$ cat config.mk
export PLATFORM = asap7
export DESIGN_NAME = traffic_light_renderer
export DESIGN_NICKNAME = d
export VERILOG_FILES = /design/src/rtl/traffic_light_renderer.sv
export SDC_FILE = /design/constraint.sdc
export NUM_CORES = 1
export LEC_CHECK = 0
export BUFFER_PORTS_ARGS = -buffer_cell BUFx2_ASAP7_75t_R
export CORE_MARGIN = 1
export CORE_UTILIZATION = 60
export CORNER = BC
export CTS_CLUSTER_DIAMETER = 30
export DETAILED_ROUTE_END_ITERATION = 7
export PLACE_DENSITY_LB_ADDON = 0.12
export SLEW_MARGIN = 0
export SYNTH_ARGS = -nofsm -noshare
export SYNTH_HDL_FRONTEND = slang
export SYNTH_SLANG_ARGS = --single-unit
$ cat constraint.sdc
# times in ps, capacitances in fF
create_clock -name clk -period 2190 [get_ports clk]
set_input_delay 109.5 -clock clk [delete_from_list [all_inputs] [get_ports clk]]
set_output_delay 109.5 -clock clk [all_outputs]
set_load 3 [all_outputs]
$ cat src/rtl/traffic_light_renderer.sv
// Traffic-light sprite renderer for the VGA path.
// Each accepted screen pixel is classified as outline, lit lamp, dim lamp or
// transparent. The result appears two cycles after the pixel is accepted.
// Lamp commands and blink enable are latched once per frame. A frame-counted
// blink phase is kept internally.
module traffic_light_renderer #(
    parameter int COORD_W      = 10,
    parameter int SPRITE_W     = 40,
    parameter int SPRITE_H     = 40,
    parameter int NUM_LAMPS    = 2,
    parameter int BORDER       = 2,
    parameter int LAMP_R       = 8,
    parameter int BLINK_FRAMES = 30
) (
    input  logic                 clk,
    input  logic                 reset,
    input  logic                 frame_start,
    input  logic                 pix_valid,
    input  logic [COORD_W-1:0]   pix_x,
    input  logic [COORD_W-1:0]   pix_y,
    input  logic [COORD_W-1:0]   origin_x,
    input  logic [COORD_W-1:0]   origin_y,
    input  logic [NUM_LAMPS-1:0] lamp_on,
    input  logic                 blink_en,
    output logic                 out_valid,
    output logic                 out_draw,
    output logic [1:0]           out_color,
    output logic [1:0]           out_lamp
);

    // S holds a signed sprite-relative coordinate. D leaves headroom for
    // subtracting a lamp centre from it.
    localparam int S     = COORD_W + 1;
    localparam int D     = COORD_W + 2;
    localparam int PITCH = (SPRITE_H - 2 * BORDER) / (2 * NUM_LAMPS);
    localparam int CX    = SPRITE_W / 2;
    localparam int CNT_W = (BLINK_FRAMES > 1) ? $clog2(BLINK_FRAMES) : 1;

    localparam logic signed [S-1:0] SW_S     = S'(SPRITE_W);
    localparam logic signed [S-1:0] SH_S     = S'(SPRITE_H);
    localparam logic signed [S-1:0] BORD_S   = S'(BORDER);
    localparam logic signed [S-1:0] SW_IN_S  = S'(SPRITE_W - BORDER);
    localparam logic signed [S-1:0] SH_IN_S  = S'(SPRITE_H - BORDER);
    localparam logic [D-1:0]        CX_D     = D'(CX);
    localparam logic [2*D:0]        R2       = (2*D+1)'(LAMP_R * LAMP_R);
    localparam logic [CNT_W-1:0]    CNT_LAST = CNT_W'(BLINK_FRAMES - 1);

    // Per-frame latched controls and blink state.
    logic [NUM_LAMPS-1:0] lampOnLat_q, lampOnLat_d;
    logic                 blinkEnLat_q, blinkEnLat_d;
    logic [CNT_W-1:0]     frameCnt_q, frameCnt_d;
    logic                 blinkPhase_q, blinkPhase_d;

    // Stage 1 registers.
    logic                 v1_q, v1_d;
    logic                 inBox1_q, inBox1_d;
    logic                 border1_q, border1_d;
    logic signed [D-1:0]  dx1_q, dx1_d;
    logic signed [D-1:0]  dy1_q [NUM_LAMPS];
    logic signed [D-1:0]  dy1_d [NUM_LAMPS];
    logic [NUM_LAMPS-1:0] lit1_q, lit1_d;

    // Stage 2 registers.
    logic                 v2_q, v2_d;
    logic                 inBox2_q, inBox2_d;
    logic                 border2_q, border2_d;
    logic [NUM_LAMPS-1:0] hit2_q, hit2_d;
    logic [NUM_LAMPS-1:0] lit2_q, lit2_d;

    // Output registers.
    logic       outValid_q, outValid_d;
    logic       outDraw_q, outDraw_d;
    logic [1:0] outColor_q, outColor_d;
    logic [1:0] outLamp_q, outLamp_d;

    logic signed [S-1:0] sx, sy;

    // Frame latch and blink counter. A fresh enable of blinking restarts the
    // half-period in the visible phase.
    always_comb begin
        lampOnLat_d  = lampOnLat_q;
        blinkEnLat_d = blinkEnLat_q;
        frameCnt_d   = frameCnt_q;
        blinkPhase_d = blinkPhase_q;
        if (frame_start) begin
            lampOnLat_d  = lamp_on;
            blinkEnLat_d = blink_en;
            if (blink_en && !blinkEnLat_q) begin
                frameCnt_d   = '0;
                blinkPhase_d = 1'b1;
            end else if (frameCnt_q == CNT_LAST) begin
                frameCnt_d   = '0;
                blinkPhase_d = ~blinkPhase_q;
            end else begin
                frameCnt_d = frameCnt_q + CNT_W'(1);
            end
        end
    end

    // Stage 1: sprite-relative coordinates, box and border tests, lamp offsets.
    // The lit mask is captured here, so a pixel uses the controls latched
    // when it was accepted.
    always_comb begin
        sx = $signed({1'b0, pix_x}) - $signed({1'b0, origin_x});
        sy = $signed({1'b0, pix_y}) - $signed({1'b0, origin_y});
        v1_d      = pix_valid;
        inBox1_d  = !sx[S-1] && (sx < SW_S) && !sy[S-1] && (sy < SH_S);
        border1_d = (sx < BORD_S) || (sx >= SW_IN_S) ||
                    (sy < BORD_S) || (sy >= SH_IN_S);
        dx1_d     = $signed({sx[S-1], sx}) - $signed(CX_D);
        for (int i = 0; i < NUM_LAMPS; i++) begin
            dy1_d[i]  = $signed({sy[S-1], sy}) -
                        $signed(D'(BORDER + (2 * i + 1) * PITCH));
            lit1_d[i] = lampOnLat_q[i] && (!blinkEnLat_q || blinkPhase_q);
        end
    end

    // Stage 2: circle membership test for every lamp, using full-width squares.
    always_comb begin
        logic [D-1:0]   magX, magY;
        logic [2*D-1:0] wideX, wideY;
        logic [2*D:0]   dist2;
        v2_d      = v1_q;
        inBox2_d  = inBox1_q;
        border2_d = border1_q;
        lit2_d    = lit1_q;
        hit2_d    = '0;
        magX      = dx1_q[D-1] ? D'(-dx1_q) : D'(dx1_q);
        wideX     = {{D{1'b0}}, magX};
        for (int i = 0; i < NUM_LAMPS; i++) begin
            magY      = dy1_q[i][D-1] ? D'(-dy1_q[i]) : D'(dy1_q[i]);
            wideY     = {{D{1'b0}}, magY};
            dist2     = {1'b0, wideX * wideX} + {1'b0, wideY * wideY};
            hit2_d[i] = (dist2 <= R2);
        end
    end

    // Output stage priority: outside the box, then outline, then the lowest
    // hit lamp, otherwise transparent. Bubbles produce all-zero outputs.
    always_comb begin
        outValid_d = v2_q;
        outDraw_d  = 1'b0;
        outColor_d = 2'd0;
        outLamp_d  = 2'd0;
        if (v2_q && inBox2_q) begin
            if (border2_q) begin
                outDraw_d = 1'b1;
            end else begin
                for (int i = NUM_LAMPS - 1; i >= 0; i--) begin
                    if (hit2_q[i]) begin
                        outDraw_d  = 1'b1;
                        outColor_d = lit2_q[i] ? 2'd1 : 2'd2;
                        outLamp_d  = 2'(i);
                    end
                end
            end
        end
    end

    // All state registers. Reset clears in-flight pixels and the latched
    // controls.
    always_ff @(posedge clk or posedge reset) begin
        if (reset) begin
            lampOnLat_q  <= '0;
            blinkEnLat_q <= 1'b0;
            frameCnt_q   <= '0;
            blinkPhase_q <= 1'b1;
            v1_q         <= 1'b0;
            inBox1_q     <= 1'b0;
            border1_q    <= 1'b0;
            dx1_q        <= '0;
            for (int i = 0; i < NUM_LAMPS; i++) dy1_q[i] <= '0;
            lit1_q       <= '0;
            v2_q         <= 1'b0;
            inBox2_q     <= 1'b0;
            border2_q    <= 1'b0;
            hit2_q       <= '0;
            lit2_q       <= '0;
            outValid_q   <= 1'b0;
            outDraw_q    <= 1'b0;
            outColor_q   <= 2'd0;
            outLamp_q    <= 2'd0;
        end else begin
            lampOnLat_q  <= lampOnLat_d;
            blinkEnLat_q <= blinkEnLat_d;
            frameCnt_q   <= frameCnt_d;
            blinkPhase_q <= blinkPhase_d;
            v1_q         <= v1_d;
            inBox1_q     <= inBox1_d;
            border1_q    <= border1_d;
            dx1_q        <= dx1_d;
            for (int i = 0; i < NUM_LAMPS; i++) dy1_q[i] <= dy1_d[i];
            lit1_q       <= lit1_d;
            v2_q         <= v2_d;
            inBox2_q     <= inBox2_d;
            border2_q    <= border2_d;
            hit2_q       <= hit2_d;
            lit2_q       <= lit2_d;
            outValid_q   <= outValid_d;
            outDraw_q    <= outDraw_d;
            outColor_q   <= outColor_d;
            outLamp_q    <= outLamp_d;
        end
    end

    assign out_valid = outValid_q;
    assign out_draw  = outDraw_q;
    assign out_color = outColor_q;
    assign out_lamp  = outLamp_q;

endmodule

# After elaboration in Yosys (flattened, before gate mapping)
# Cells that the tools add are included.
# Widths: inputs -> output; s select.
[word_totals] reg_bits=63 latch_bits=0 mem_bits_rw=0 mem_bits_ro=0 output_inout_bits=6 n_memories=0
[classes] n_addsub=11 mul=3 div_mod_pow=0 magnitude_cmp=8 n_eq_ne=1 n_shift=0 muxes=21 bitwise_logic=1 reduce_logical=16
[op_table] cell="$mul 12x12->24" count=3
[op_table] cell="$add 24x24->25" count=2
[op_table] cell="$le 25x7->1 const B" count=2
[op_table] cell="$mux 12" count=3
[op_table] cell="$neg 12->12" count=3
[op_table] cell="$sub 11x6->12 const B" count=2
[op_table] cell="$ge 11x7->1 const B" count=2
[op_table] cell="$lt 11x3->1 const B" count=2
[op_table] cell="$lt 11x7->1 const B" count=2
[op_table] cell="$sub 10x10->11" count=2
[op_table] cell="$mux 2" count=9
[op_table] cell="$sub 11x5->12 const B" count=1
[op_table] cell="$mux 5" count=2
[op_table] cell="$logic_and 1x1->1" count=7
[op_table] cell="$mux 1" count=7
[op_table] cell="$add 5x1->5 const B" count=1
[op_table] cell="$eq 5x5->1 const B" count=1
[op_table] cell="$logic_or 1x1->1" count=4
[op_table] cell="$logic_not 1->1" count=3
[op_table] cell="$reduce_and 2->1" count=1
[op_table] cell="$reduce_bool 2->1" count=1
[op_table] cell="$not 1->1" count=1

# Longest topological paths before layout
# Gate-level depths: netlist of run 1.
[depth] ltp_word=5 ltp_mapped=41

# Worst setup path after synthesis of run 1
# Ideal clock, no wire load.
[synth_path] path_type="register -> register" startpoint="register dx1_q[0]" endpoint="register hit2_q[1]" setup_ps=14.9 arrival_ps=995.6 t_required_ps=2175.1 setup_slack_ps=1179.4 stages_incl_launch_ff=42 path_buffers=3 path_cell_list="DFFASRHQNx1 > BUFx6f > BUFx2 > AND4x1 > NOR2x1 > XNOR2x2 > BUFx2 > AND2x2 > FAx1 > INVx1 > AND2x2 > FAx1 > INVx1 > XNOR2x2 > XOR2x2 > FAx1 > INVx1 > FAx1 > (+6 left out) > FAx1 > INVx1 > FAx1 > INVx1 > FAx1 > INVx1 > MAJx2 > MAJx2 > MAJx2 > MAJx2 > MAJx2 > MAJx2 > XNOR2x2 > OR4x1 > OR4x1 > INVx1 > OA211x2 > AND5x2"
[synth_via] elab_chain_len=5
[synth_lines] element="from (decl)" line_no="58" text="logic signed [D-1:0] dx1_q, dx1_d;"
[synth_lines] element="from (signal assigned)" line_no="171" text="dx1_q <= '0;"
[synth_lines] element="from (signal assigned)" line_no="191" text="dx1_q <= dx1_d;"
[synth_lines] element="$neg 12->12" line_no="128" text="magX = dx1_q[D-1] ? D'(-dx1_q) : D'(dx1_q);"
[synth_lines] element="$mux 12 *" line_no="128"
[synth_lines] element="$mul 12x12->24 *" line_no="133" text="dist2 = {1'b0, wideX * wideX} + {1'b0, wideY * wideY};"
[synth_lines] element="$add 24x24->25 *" line_no="133"
[synth_lines] element="$le 25x7->1 *" line_no="134" text="hit2_d[i] = (dist2 <= R2);"
[synth_lines] element="net hit2_d[1]" line_no="67" text="logic [NUM_LAMPS-1:0] hit2_q, hit2_d;"
[synth_lines] element="to (signal assigned)" line_no="197" text="hit2_q <= hit2_d;"
[synth_lines] element="to (decl)" line_no="67"
# The timed path passes the listed nets; every way through them passes the cells marked *.
# A chain may end at the register's enable or synchronous reset.

# Worst setup path in the final report of run 1
# Ends and elaborated chain as after synthesis.

==> results.txt, run 1 <==
Initial core utilization = 0.605
ANT cells = 0
Initial DRC Count = 263
Final #Nets = 1,936
Rows = 67
Final Hold Fails = 0
Dpl cell area = 204 µm²
Largest net degree at the start of global routing = 62
Crit path kind = reg -> reg
DRT M2 WL = 1310 µm
RSZ-0062 raised after global routing = no
Ranking of synthesized cells by area = FAx1, XNOR2x2, DFFASRHQNx1
Levels on crit path = 37
Data arrival, critical path = 1128 ps
Slew @ Worst Pin = 198 ps
Min cycle time layout = 1090 ps
Hold_buf cts = 0
Hold Path Origin = lit1_q[1]
Setup violations, final = 0
Final worst-path cycle share = 0.498
H-tree levels = 3
Clock Tree Root = BUFx4
Slowest stage delay, CP = 88 ps
Clk sinks = 61
Layout area overhead = 3.94%
Worst R2R End = hit2_q[1]
GPL Wtd Cong = 0.627
Clock Skew = 3.75 ps
Post-synth cell types = 48
Grt ovf = 0
Setup Buffers After CTS = 0
DRC = 0
Routed len/inst = 1.91 µm
Num ports = 53
Reg2Reg Depth = 37
Top FF cell, synth = DFFASRHQNx1
HPWL after DPL = 3120 µm
Clock-pin slew on the worst setup and hold paths = 22 ps
Total CTS buffers = 9
Fraction of layout cells with a size suffix above 1 = 0.403
Setup_tns = 0 ps
Final wirelength = 3520 µm
CTS tree = built
Register area share after synthesis = 0.117
CP Data Required Time = 2228 ps
CP delay by family, top = adder cells
Buffers on Ports = 51
Die footprint = 408 µm²
Vias/cell = 6.92
First-pass GRT wire length = 5830 µm
M3 wire length = 1860 µm
#FFs+latches synth = 61
Post-CTS resize count = 0
Max Buffers Root-to-Sink = 2
Synth top area share = 0.185
Cell mode on critical path = FAx1
R2R Setup Slk = 1100 ps
Worst hold path depth = 1
Most common library cells after synthesis = INVx1, XNOR2x2, FAx1, AND2x2, MAJx2
Routed wl M4 = 323 µm
Syn avg cell area = 0.121 µm²
Maxcap violations = 0
CP bufs+invs = 8
Beginning of the critical path = dx1_q[0]
GRT Resource Usage Total = 0.109
Drt pass-1 iters = 4
Cell with the most instances after synthesis = INVx1
Vias in the first global route = 12,032
CP endpoint kind = flop
Die Y = 20.2 µm
Fraction of registers with async set/reset = 1.00
HP Class = reg -> reg
Status = finished, final reports clean
Max_slew headroom = 0.381
Fin area = 206 µm²
Area leader, netlist = FAx1
Post-Syn Area = 198 µm²
R2r startpoint = dx1_q[0]
Achievable frequency = 917 MHz
Chip width = 20.2 µm
Hold worst-path end = lit2_q[1]
Synthesized instance count = 1,638
Critical Path Source Type = flop
Total core area = 328 µm²
Clock latency on the worst-skew pair = 49 ps
Via count = 12,794
Synth Warn # = 1
DRT antenna net count = 0
Critical Path Fanout Max = 19
CP max-delay cell = DFFASRHQNx1
Pins Over Slew Limit = 0
-- flip-flops by register name (all words and copies together), names as in the netlist --
name	count
dy1_q	23
dx1_q	12
frameCnt_q	5
hit2_q	2
lampOnLat_q	2
lit1_q	2
lit2_q	2
out_color	2
blinkEnLat_q	1
blinkPhase_q	1
border1_q	1
border2_q	1
inBox1_q	1
inBox2_q	1
outValid_d	1
out_draw	1
out_lamp	1
out_valid	1
v1_q	1
-- worst max-delay path by stage --
| stage | endpoint |
|---|---|
| finish | hit2_q[1] |
| global route | hit2_q[1] |
| CTS | hit2_q[1] |
| detailed placement | hit2_q[1] |
| global placement | hit2_q[1] |
| floorplan | hit2_q[1] |
-- cell usage in the layout (no fill, tap or decap), drive strengths merged, types with 60 or more instances in the layout --
| cell | count |
|---|---|
| NOR2 | 61 |
| TIEHI | 61 |
| NAND2 | 63 |
| INV | 343 |
| FA | 180 |
| BUF | 60 |
| XNOR2 | 217 |
| AND2 | 151 |
| DFFASRHQN | 61 |
| XOR2 | 75 |
| MAJ | 99 |
| AND3 | 68 |
-- stage by stage --
stage / util / setup slack [ps] / std cells / hold slack, ps
after floorplan: - / 1179 / 1698 / 30.8
after global placement: 0.623 / 1113 / 1832 / 30.9
after detailed placement: 0.623 / 1103 / 1832 / 31.1
after CTS: 0.629 / 1101 / 1848 / 29.2
after global routing: 0.629 / 1049 / 1848 / 31.0
final: 0.629 / 1100 / 1848 / 28.7
-- worst register-to-register path: cells and delay by family, from the launching register on --
family / cells / stage delay [ps]
AOI/OAI and AO/OA: 1 / 20
buffers and inverters: 8 / 96
adders and majority gates: 15 / 516
and+or+nand+nor: 9 / 232
xor gates and xnor gates: 4 / 130
DFF: 1 / 88
-- final cells by class --
| cell class | instances | area (µm²) |
|---|---|---|
| multi-input combinational | 1187 | 156 |
| fill | 1850 | 122 |
| sequential | 61 | 23.1 |
| inverter | 337 | 14.8 |
| tap | 134 | 3.91 |
| timing repair buffer | 51 | 3.72 |
| tie | 62 | 2.71 |
| clock buffer | 9 | 0.919 |
| clock inverter | 7 | 0.889 |
-- cells by family after synthesis --
kind of cell    Yosys count  synth area share
other cells               2          0.000441
fa+ha+maj               279             0.251
flops                    61             0.117
compound gates          155            0.0864
xor+xnor                292             0.236
buf+inv                 388            0.0960
simple gates            461             0.214
-- layer usage --
layer,track usage,part of all wire,vias up
M7,0,0,-
M6,0,0,0
M5,0.00958,0.0077,0
M4,0.0248,0.092,38
M3,0.234,0.53,590
M2,0.258,0.37,7388
M1,-,-,4778
Power of run 1 is left out: the tool's default activity adds up to more than one toggle a clock period on the data nets, which glitch-free logic cannot reach.
==> run 2: changes to the inputs <==
--- a/config.mk
+++ b/config.mk
@@ -7,7 +7,7 @@
 export LEC_CHECK = 0
 export BUFFER_PORTS_ARGS = -buffer_cell BUFx2_ASAP7_75t_R
 export CORE_MARGIN = 1
-export CORE_UTILIZATION = 60
+export CORE_UTILIZATION = 58
 export CORNER = BC
 export CTS_CLUSTER_DIAMETER = 30
 export DETAILED_ROUTE_END_ITERATION = 7
==> constraint.sdc (replaced) <==
# times in ps, capacitances in fF
create_clock -name clk -period 943 [get_ports clk]
set_input_delay 47.15 -clock clk [delete_from_list [all_inputs] [get_ports clk]]
set_output_delay 47.15 -clock clk [all_outputs]
set_load 3 [all_outputs]
==> run 2 against run 1 <==
Net effect: the run now ends with setup timing unresolved; final area up 5.3%; hold slack lost 21 ps; worst setup slack got worse by 1100 ps; clock skew shrank 0.64 ps; maximum frequency grew 14%; wire length rose by 6.4%; sequential share of layout area down 0.57 points; via count grew 4.7%.
==> results.txt, run 2 (synthesis results as in run 1) <==
CP Data Required Time = 977 ps
Pins Over Slew Limit = 0
Setup violations, final = 1
Final Hold Fails = 0
Grt ovf = 0
HPWL after DPL = 3270 µm
Worst hold path depth = 2
Rows = 68
Chip width = 20.5 µm
Final #Nets = 2,055
Achievable frequency = 1040 MHz
RSZ-0062 raised after global routing = yes
Crit path kind = reg -> reg
Critical Path Source Type = flop
FF+latch area = 23.1 µm²
Vias/cell = 6.81
Grt M4 use = 0.0159
GR Layer Usage M2 = 0.268
Fraction of layout cells with a size suffix above 1 = 0.444
Die footprint = 420 µm²
Die Y = 20.5 µm
Data arrival, critical path = 993 ps
Layout area overhead = 9.51%
Total CTS buffers = 9
Violated checks = setup timing
Pre-CTS setup slack = -31.5 ps
Max Buffers Root-to-Sink = 2
Setup_tns = -15.8 ps
Clock latency on the worst-skew pair = 47 ps
DRC = 0
CTS tree = built
DRT antenna net count = 0
Largest regs = dy1_q (23), dx1_q (12), frameCnt_q (5)
CP max-delay cell = FAx1
Slew @ Worst Pin = 213 ps
GR M3 Demand/Resource = 0.255
FILL cells = 1,907
GRT Resource Usage Total = 0.114
Combined area of the multi-input logic cells = 157 µm²
Post-route setup slack = -15.8 ps
Buffers on Ports = 51
Dpl cell area = 214 µm²
H-tree levels = 3
Reg2Reg Depth = 38
Final worst-path cycle share = 1.02
Initial DRC Count = 268
Slowest stage delay, CP = 51 ps
Drt pass-1 iters = 4
Clock-pin slew on the worst setup and hold paths = 18 ps
Critical Path Fanout Max = 10
Most common cell after layout, fill and taps aside = INVx1
Vias in the first global route = 12,984
Largest net degree at the start of global routing = 62
First-pass GRT wire length = 6260 µm
Clk sinks = 61
Clock Tree Root = BUFx4
Fin area = 217 µm²
Num ports = 53
Maxcap violations = 0
Initial core utilization = 0.585
CP endpoint kind = flop
Max reg flops = 23
Max_slew headroom = 0.335
Status = finished with violations
Gr busiest metal = M2
ANT cells = 0
Cell mode on critical path = FAx1
Via count = 13,401
Total core area = 339 µm²
Routed len/inst = 1.90 µm
HP Class = in -> reg
GPL Wtd Cong = 0.614
Clock Skew = 3.11 ps
Most frequent cells in the layout = INVx1, XNOR2x2, FAx1
Final wirelength = 3750 µm
Reg with most FFs = dy1_q
Min cycle time layout = 959 ps
==> run 2: cell types whose count changed in the layout (fill, tap and decap cells not counted), moves of 2 or more <==
cell,previous run,this run
AND2x2,151,149
AND2x4,0,2
BUFx3,0,111
BUFx4f,0,2
BUFx6f,0,5
INVx1,334,331
INVx2,1,4
INVx5,4,2
==> run 2: area by class of cell <==
class,count,share of cell area
sequential,61,0.106
clock inverter,4,0.00174
clock buffer,11,0.00610
tie,62,0.0125
inverter,337,0.0684
timing repair buffer,170,0.0665
multi-input combinational,1187,0.720
tap,136,0.0182
==> run 2: path summary, 6_finish.rpt <==
path                              from            end  slack, ps
hold / removal             frame_start  frameCnt_q[0]          8
setup reg to reg              dx1_q[3]      hit2_q[1]        -16
setup / recovery              dx1_q[3]      hit2_q[1]        -16
min in group asynchronous        reset   blinkEnLat_q         44
max in group asynchronous        reset   blinkPhase_q        835
hold reg to reg              lit1_q[0]      lit2_q[0]         30
==> run 2: metrics by stage <==
stage / util / hold WS, ps / instances
2_1_floorplan: - / 30.8 / 1698
3_3_place_gp: 0.630 / 30.9 / 1935
3_5_place_dp: 0.630 / 31.2 / 1935
4_1_cts: 0.639 / 5.91 / 1964
5_1_grt: 0.641 / 4.77 / 1968
6_report: 0.641 / 7.73 / 1968
==> run 2: per-layer routing <==
layer | vias to the layer above | wire length [µm]
M4 | 47 | 294
M7 | - | 0
M2 | 7697 | 1370
M3 | 647 | 2040
M1 | 5010 | -
M5 | 0 | 38
M6 | 0 | 0
==> run 2: repair_timing <==
item,in CTS,in global routing
endpoints found under the hold margin,1,0
pin swaps,34,27
setup buffers,13,4
gates cloned,0,0
gates resized for setup,4,8
setup endpoints to repair,2,2
hold buffers,1,0
==> run 2: worst max-delay path: cells and delay by family (launching register included) <==
kind            cells  cell delay (ps)
buf+inv            12              179
xor+xnor            3               85
simple gates        4               99
fa+ha+maj          16              481
flops               1               46
compound gates      3               46
Power of run 2 is left out for the same reason.
==> run 3: changes to the inputs <==
--- a/config.mk
+++ b/config.mk
@@ -10,8 +10,10 @@
 export CORE_UTILIZATION = 58
 export CORNER = BC
 export CTS_CLUSTER_DIAMETER = 30
+export CTS_CLUSTER_SIZE = 30
 export DETAILED_ROUTE_END_ITERATION = 7
-export PLACE_DENSITY_LB_ADDON = 0.12
+export GPL_TIMING_DRIVEN = 0
+export PLACE_DENSITY = 0.78
 export SLEW_MARGIN = 0
 export SYNTH_ARGS = -nofsm -noshare
 export SYNTH_HDL_FRONTEND = slang
==> run 3 against run 2 <==
Net effect: the flow still finishes with violations (setup timing); non-clock buffer count grew 13; hold slack gained 0.59 ps; register-to-register slack lost 23 ps; worst setup slack lost 23 ps; flip-flop and latch count is the same; final area grew 0.69%; wire length shrank 5.3%; final cell count grew 0.66%; via count grew 0.14%; core utilization grew 0.44 points; die area is the same; critical endpoint unchanged; largest cell class unchanged.
==> results.txt, run 3 (synthesis results as in run 1) <==
Status = finished with violations
Violated checks = setup timing
Initial DRC Count = 293
Clock-pin slew on the worst setup and hold paths = 16 ps
Clk sinks = 61
CP Data Required Time = 976 ps
Rows = 68
Most frequent cells in the layout = INVx1, XNOR2x2, FAx1
Most common cell after layout, fill and taps aside = INVx1
Slew @ Worst Pin = 109 ps
Clock Tree Root = BUFx4
Fin util = 0.645
DRT antenna net count = 0
Die footprint = 420 µm²
HPWL after DPL = 3070 µm
First-pass GRT wire length = 5970 µm
ANT cells = 0
Final worst-path cycle share = 1.04
Largest net degree at the start of global routing = 43
Largest regs = dy1_q (23), dx1_q (12), frameCnt_q (5)
GRT Resource Usage Total = 0.107
Buffers on Ports = 51
Achievable frequency = 1020 MHz
Routed wl M4 = 367 µm
Clock latency on the worst-skew pair = 46 ps
Min cycle time layout = 982 ps
Post-route setup slack = -39.3 ps
Drt pass-1 iters = 5
GPL Wtd Cong = 0.599
Vias in the first global route = 12,983
FF+latch area = 23.1 µm²
Critical Path Source Type = flop
Die Y = 20.5 µm
Pins Over Slew Limit = 0
Critical Path Fanout Max = 10
Chip width = 20.5 µm
RSZ-0062 raised after global routing = yes
CP max-delay cell = FAx1
Grt ovf = 0
Max reg flops = 23
Maxcap violations = 0
Reg with most FFs = dy1_q
FILL cells = 1,722
Crit path kind = reg -> reg
Slowest stage delay, CP = 51 ps
Total core area = 339 µm²
Pre-CTS setup slack = -136 ps
DRT M2 WL = 1210 µm
DRC = 0
Via count = 13,420
Total CTS buffers = 9
Vias/cell = 6.77
Max Buffers Root-to-Sink = 2
Cell mode on critical path = FAx1
Routed len/inst = 1.79 µm
Max_slew headroom = 0.659
Initial core utilization = 0.585
H-tree levels = 3
Layout area overhead = 10.3%
HP Class = in -> reg
Fraction of layout cells with a size suffix above 1 = 0.448
Setup_tns = -40.0 ps
CTS tree = built
Clock Skew = 2.44 ps
Final wirelength = 3550 µm
Final Hold Fails = 0
Setup violations, final = 2
Combined area of the multi-input logic cells = 157 µm²
Final #Nets = 2,068
M3 wire length = 1950 µm
Num ports = 53
Data arrival, critical path = 1015 ps
CP endpoint kind = flop
==> run 3: cell count changes in the layout (fill, tap and decap cells not counted), moves of 2 or more <==
cell / before / now
NAND2x1: 60 / 58
BUFx2: 52 / 87
BUFx6f: 5 / 12
NAND2x2: 3 / 5
BUFx3: 111 / 80
==> run 3: what timing repair did <==
item / in CTS / in global routing
setup buffers: 50 / 30
hold buffers: 1 / 0
endpoints found under the setup margin: 2 / 2
hold endpoints to repair: 1 / 0
resized for setup: 10 / 10
cloned: 0 / 0
pin swaps: 51 / 44
==> run 3: final cells by class <==
| cell class | instances | share of cell area |
|---|---|---|
| well taps | 136 | 0.0181 |
| plain buffers | 50 | 0.0210 |
| repair buffers | 133 | 0.0510 |
| flip-flops and latches | 61 | 0.106 |
| inverters | 337 | 0.0679 |
| multi-input cells | 1187 | 0.716 |
| clock buffers | 11 | 0.00606 |
| tie cells | 62 | 0.0124 |
| clock inverters | 4 | 0.00167 |
==> run 3: routing by layer <==
layer | vias to the layer above | global-route usage | part of all wire
M1 | 5039 | - | -
M2 | 7644 | 0.250 | 0.34
M3 | 703 | 0.238 | 0.55
M4 | 34 | 0.0166 | 0.10
M5 | 0 | 0.0108 | 0.0073
M6 | 0 | 0 | 0
M7 | - | 0 | 0
==> run 3: worst paths after layout <==
kind,startpoint,end,slack [ps],depth (start not counted)
max in group asynchronous,reset,blinkPhase_q,865,3
max reg2reg,dx1_q[2],hit2_q[1],-39,37
min reg2reg,inBox1_q,inBox2_q,29,1
min,frame_start,frameCnt_q[0],8,2
max,dx1_q[2],hit2_q[1],-39,37
min in group asynchronous,reset,v1_q,13,2
==> run 3: worst max-delay path: cells and delay by family (launching register included) <==
family                   cells  cell delay, ps
AO/OA/AOI/OAI                1              20
buffers and inverters        9             138
AND/OR/NAND/NOR             11             257
XOR/XNOR                     5             129
flip-flops                   1              43
adder cells (fa/ha/maj)     11             369
==> run 3: stage by stage <==
step | hold WS, ps | instances | instance area [µm²]
2_1_floorplan | 30.8 | 1698 | 201
3_3_place_gp | 30.9 | 1885 | 209
6_report | 8.32 | 1981 | 219
4_1_cts | 6.53 | 1952 | 216
3_5_place_dp | 31.3 | 1886 | 209
5_1_grt | 5.55 | 1981 | 219
Power of run 3 is left out for the same reason.
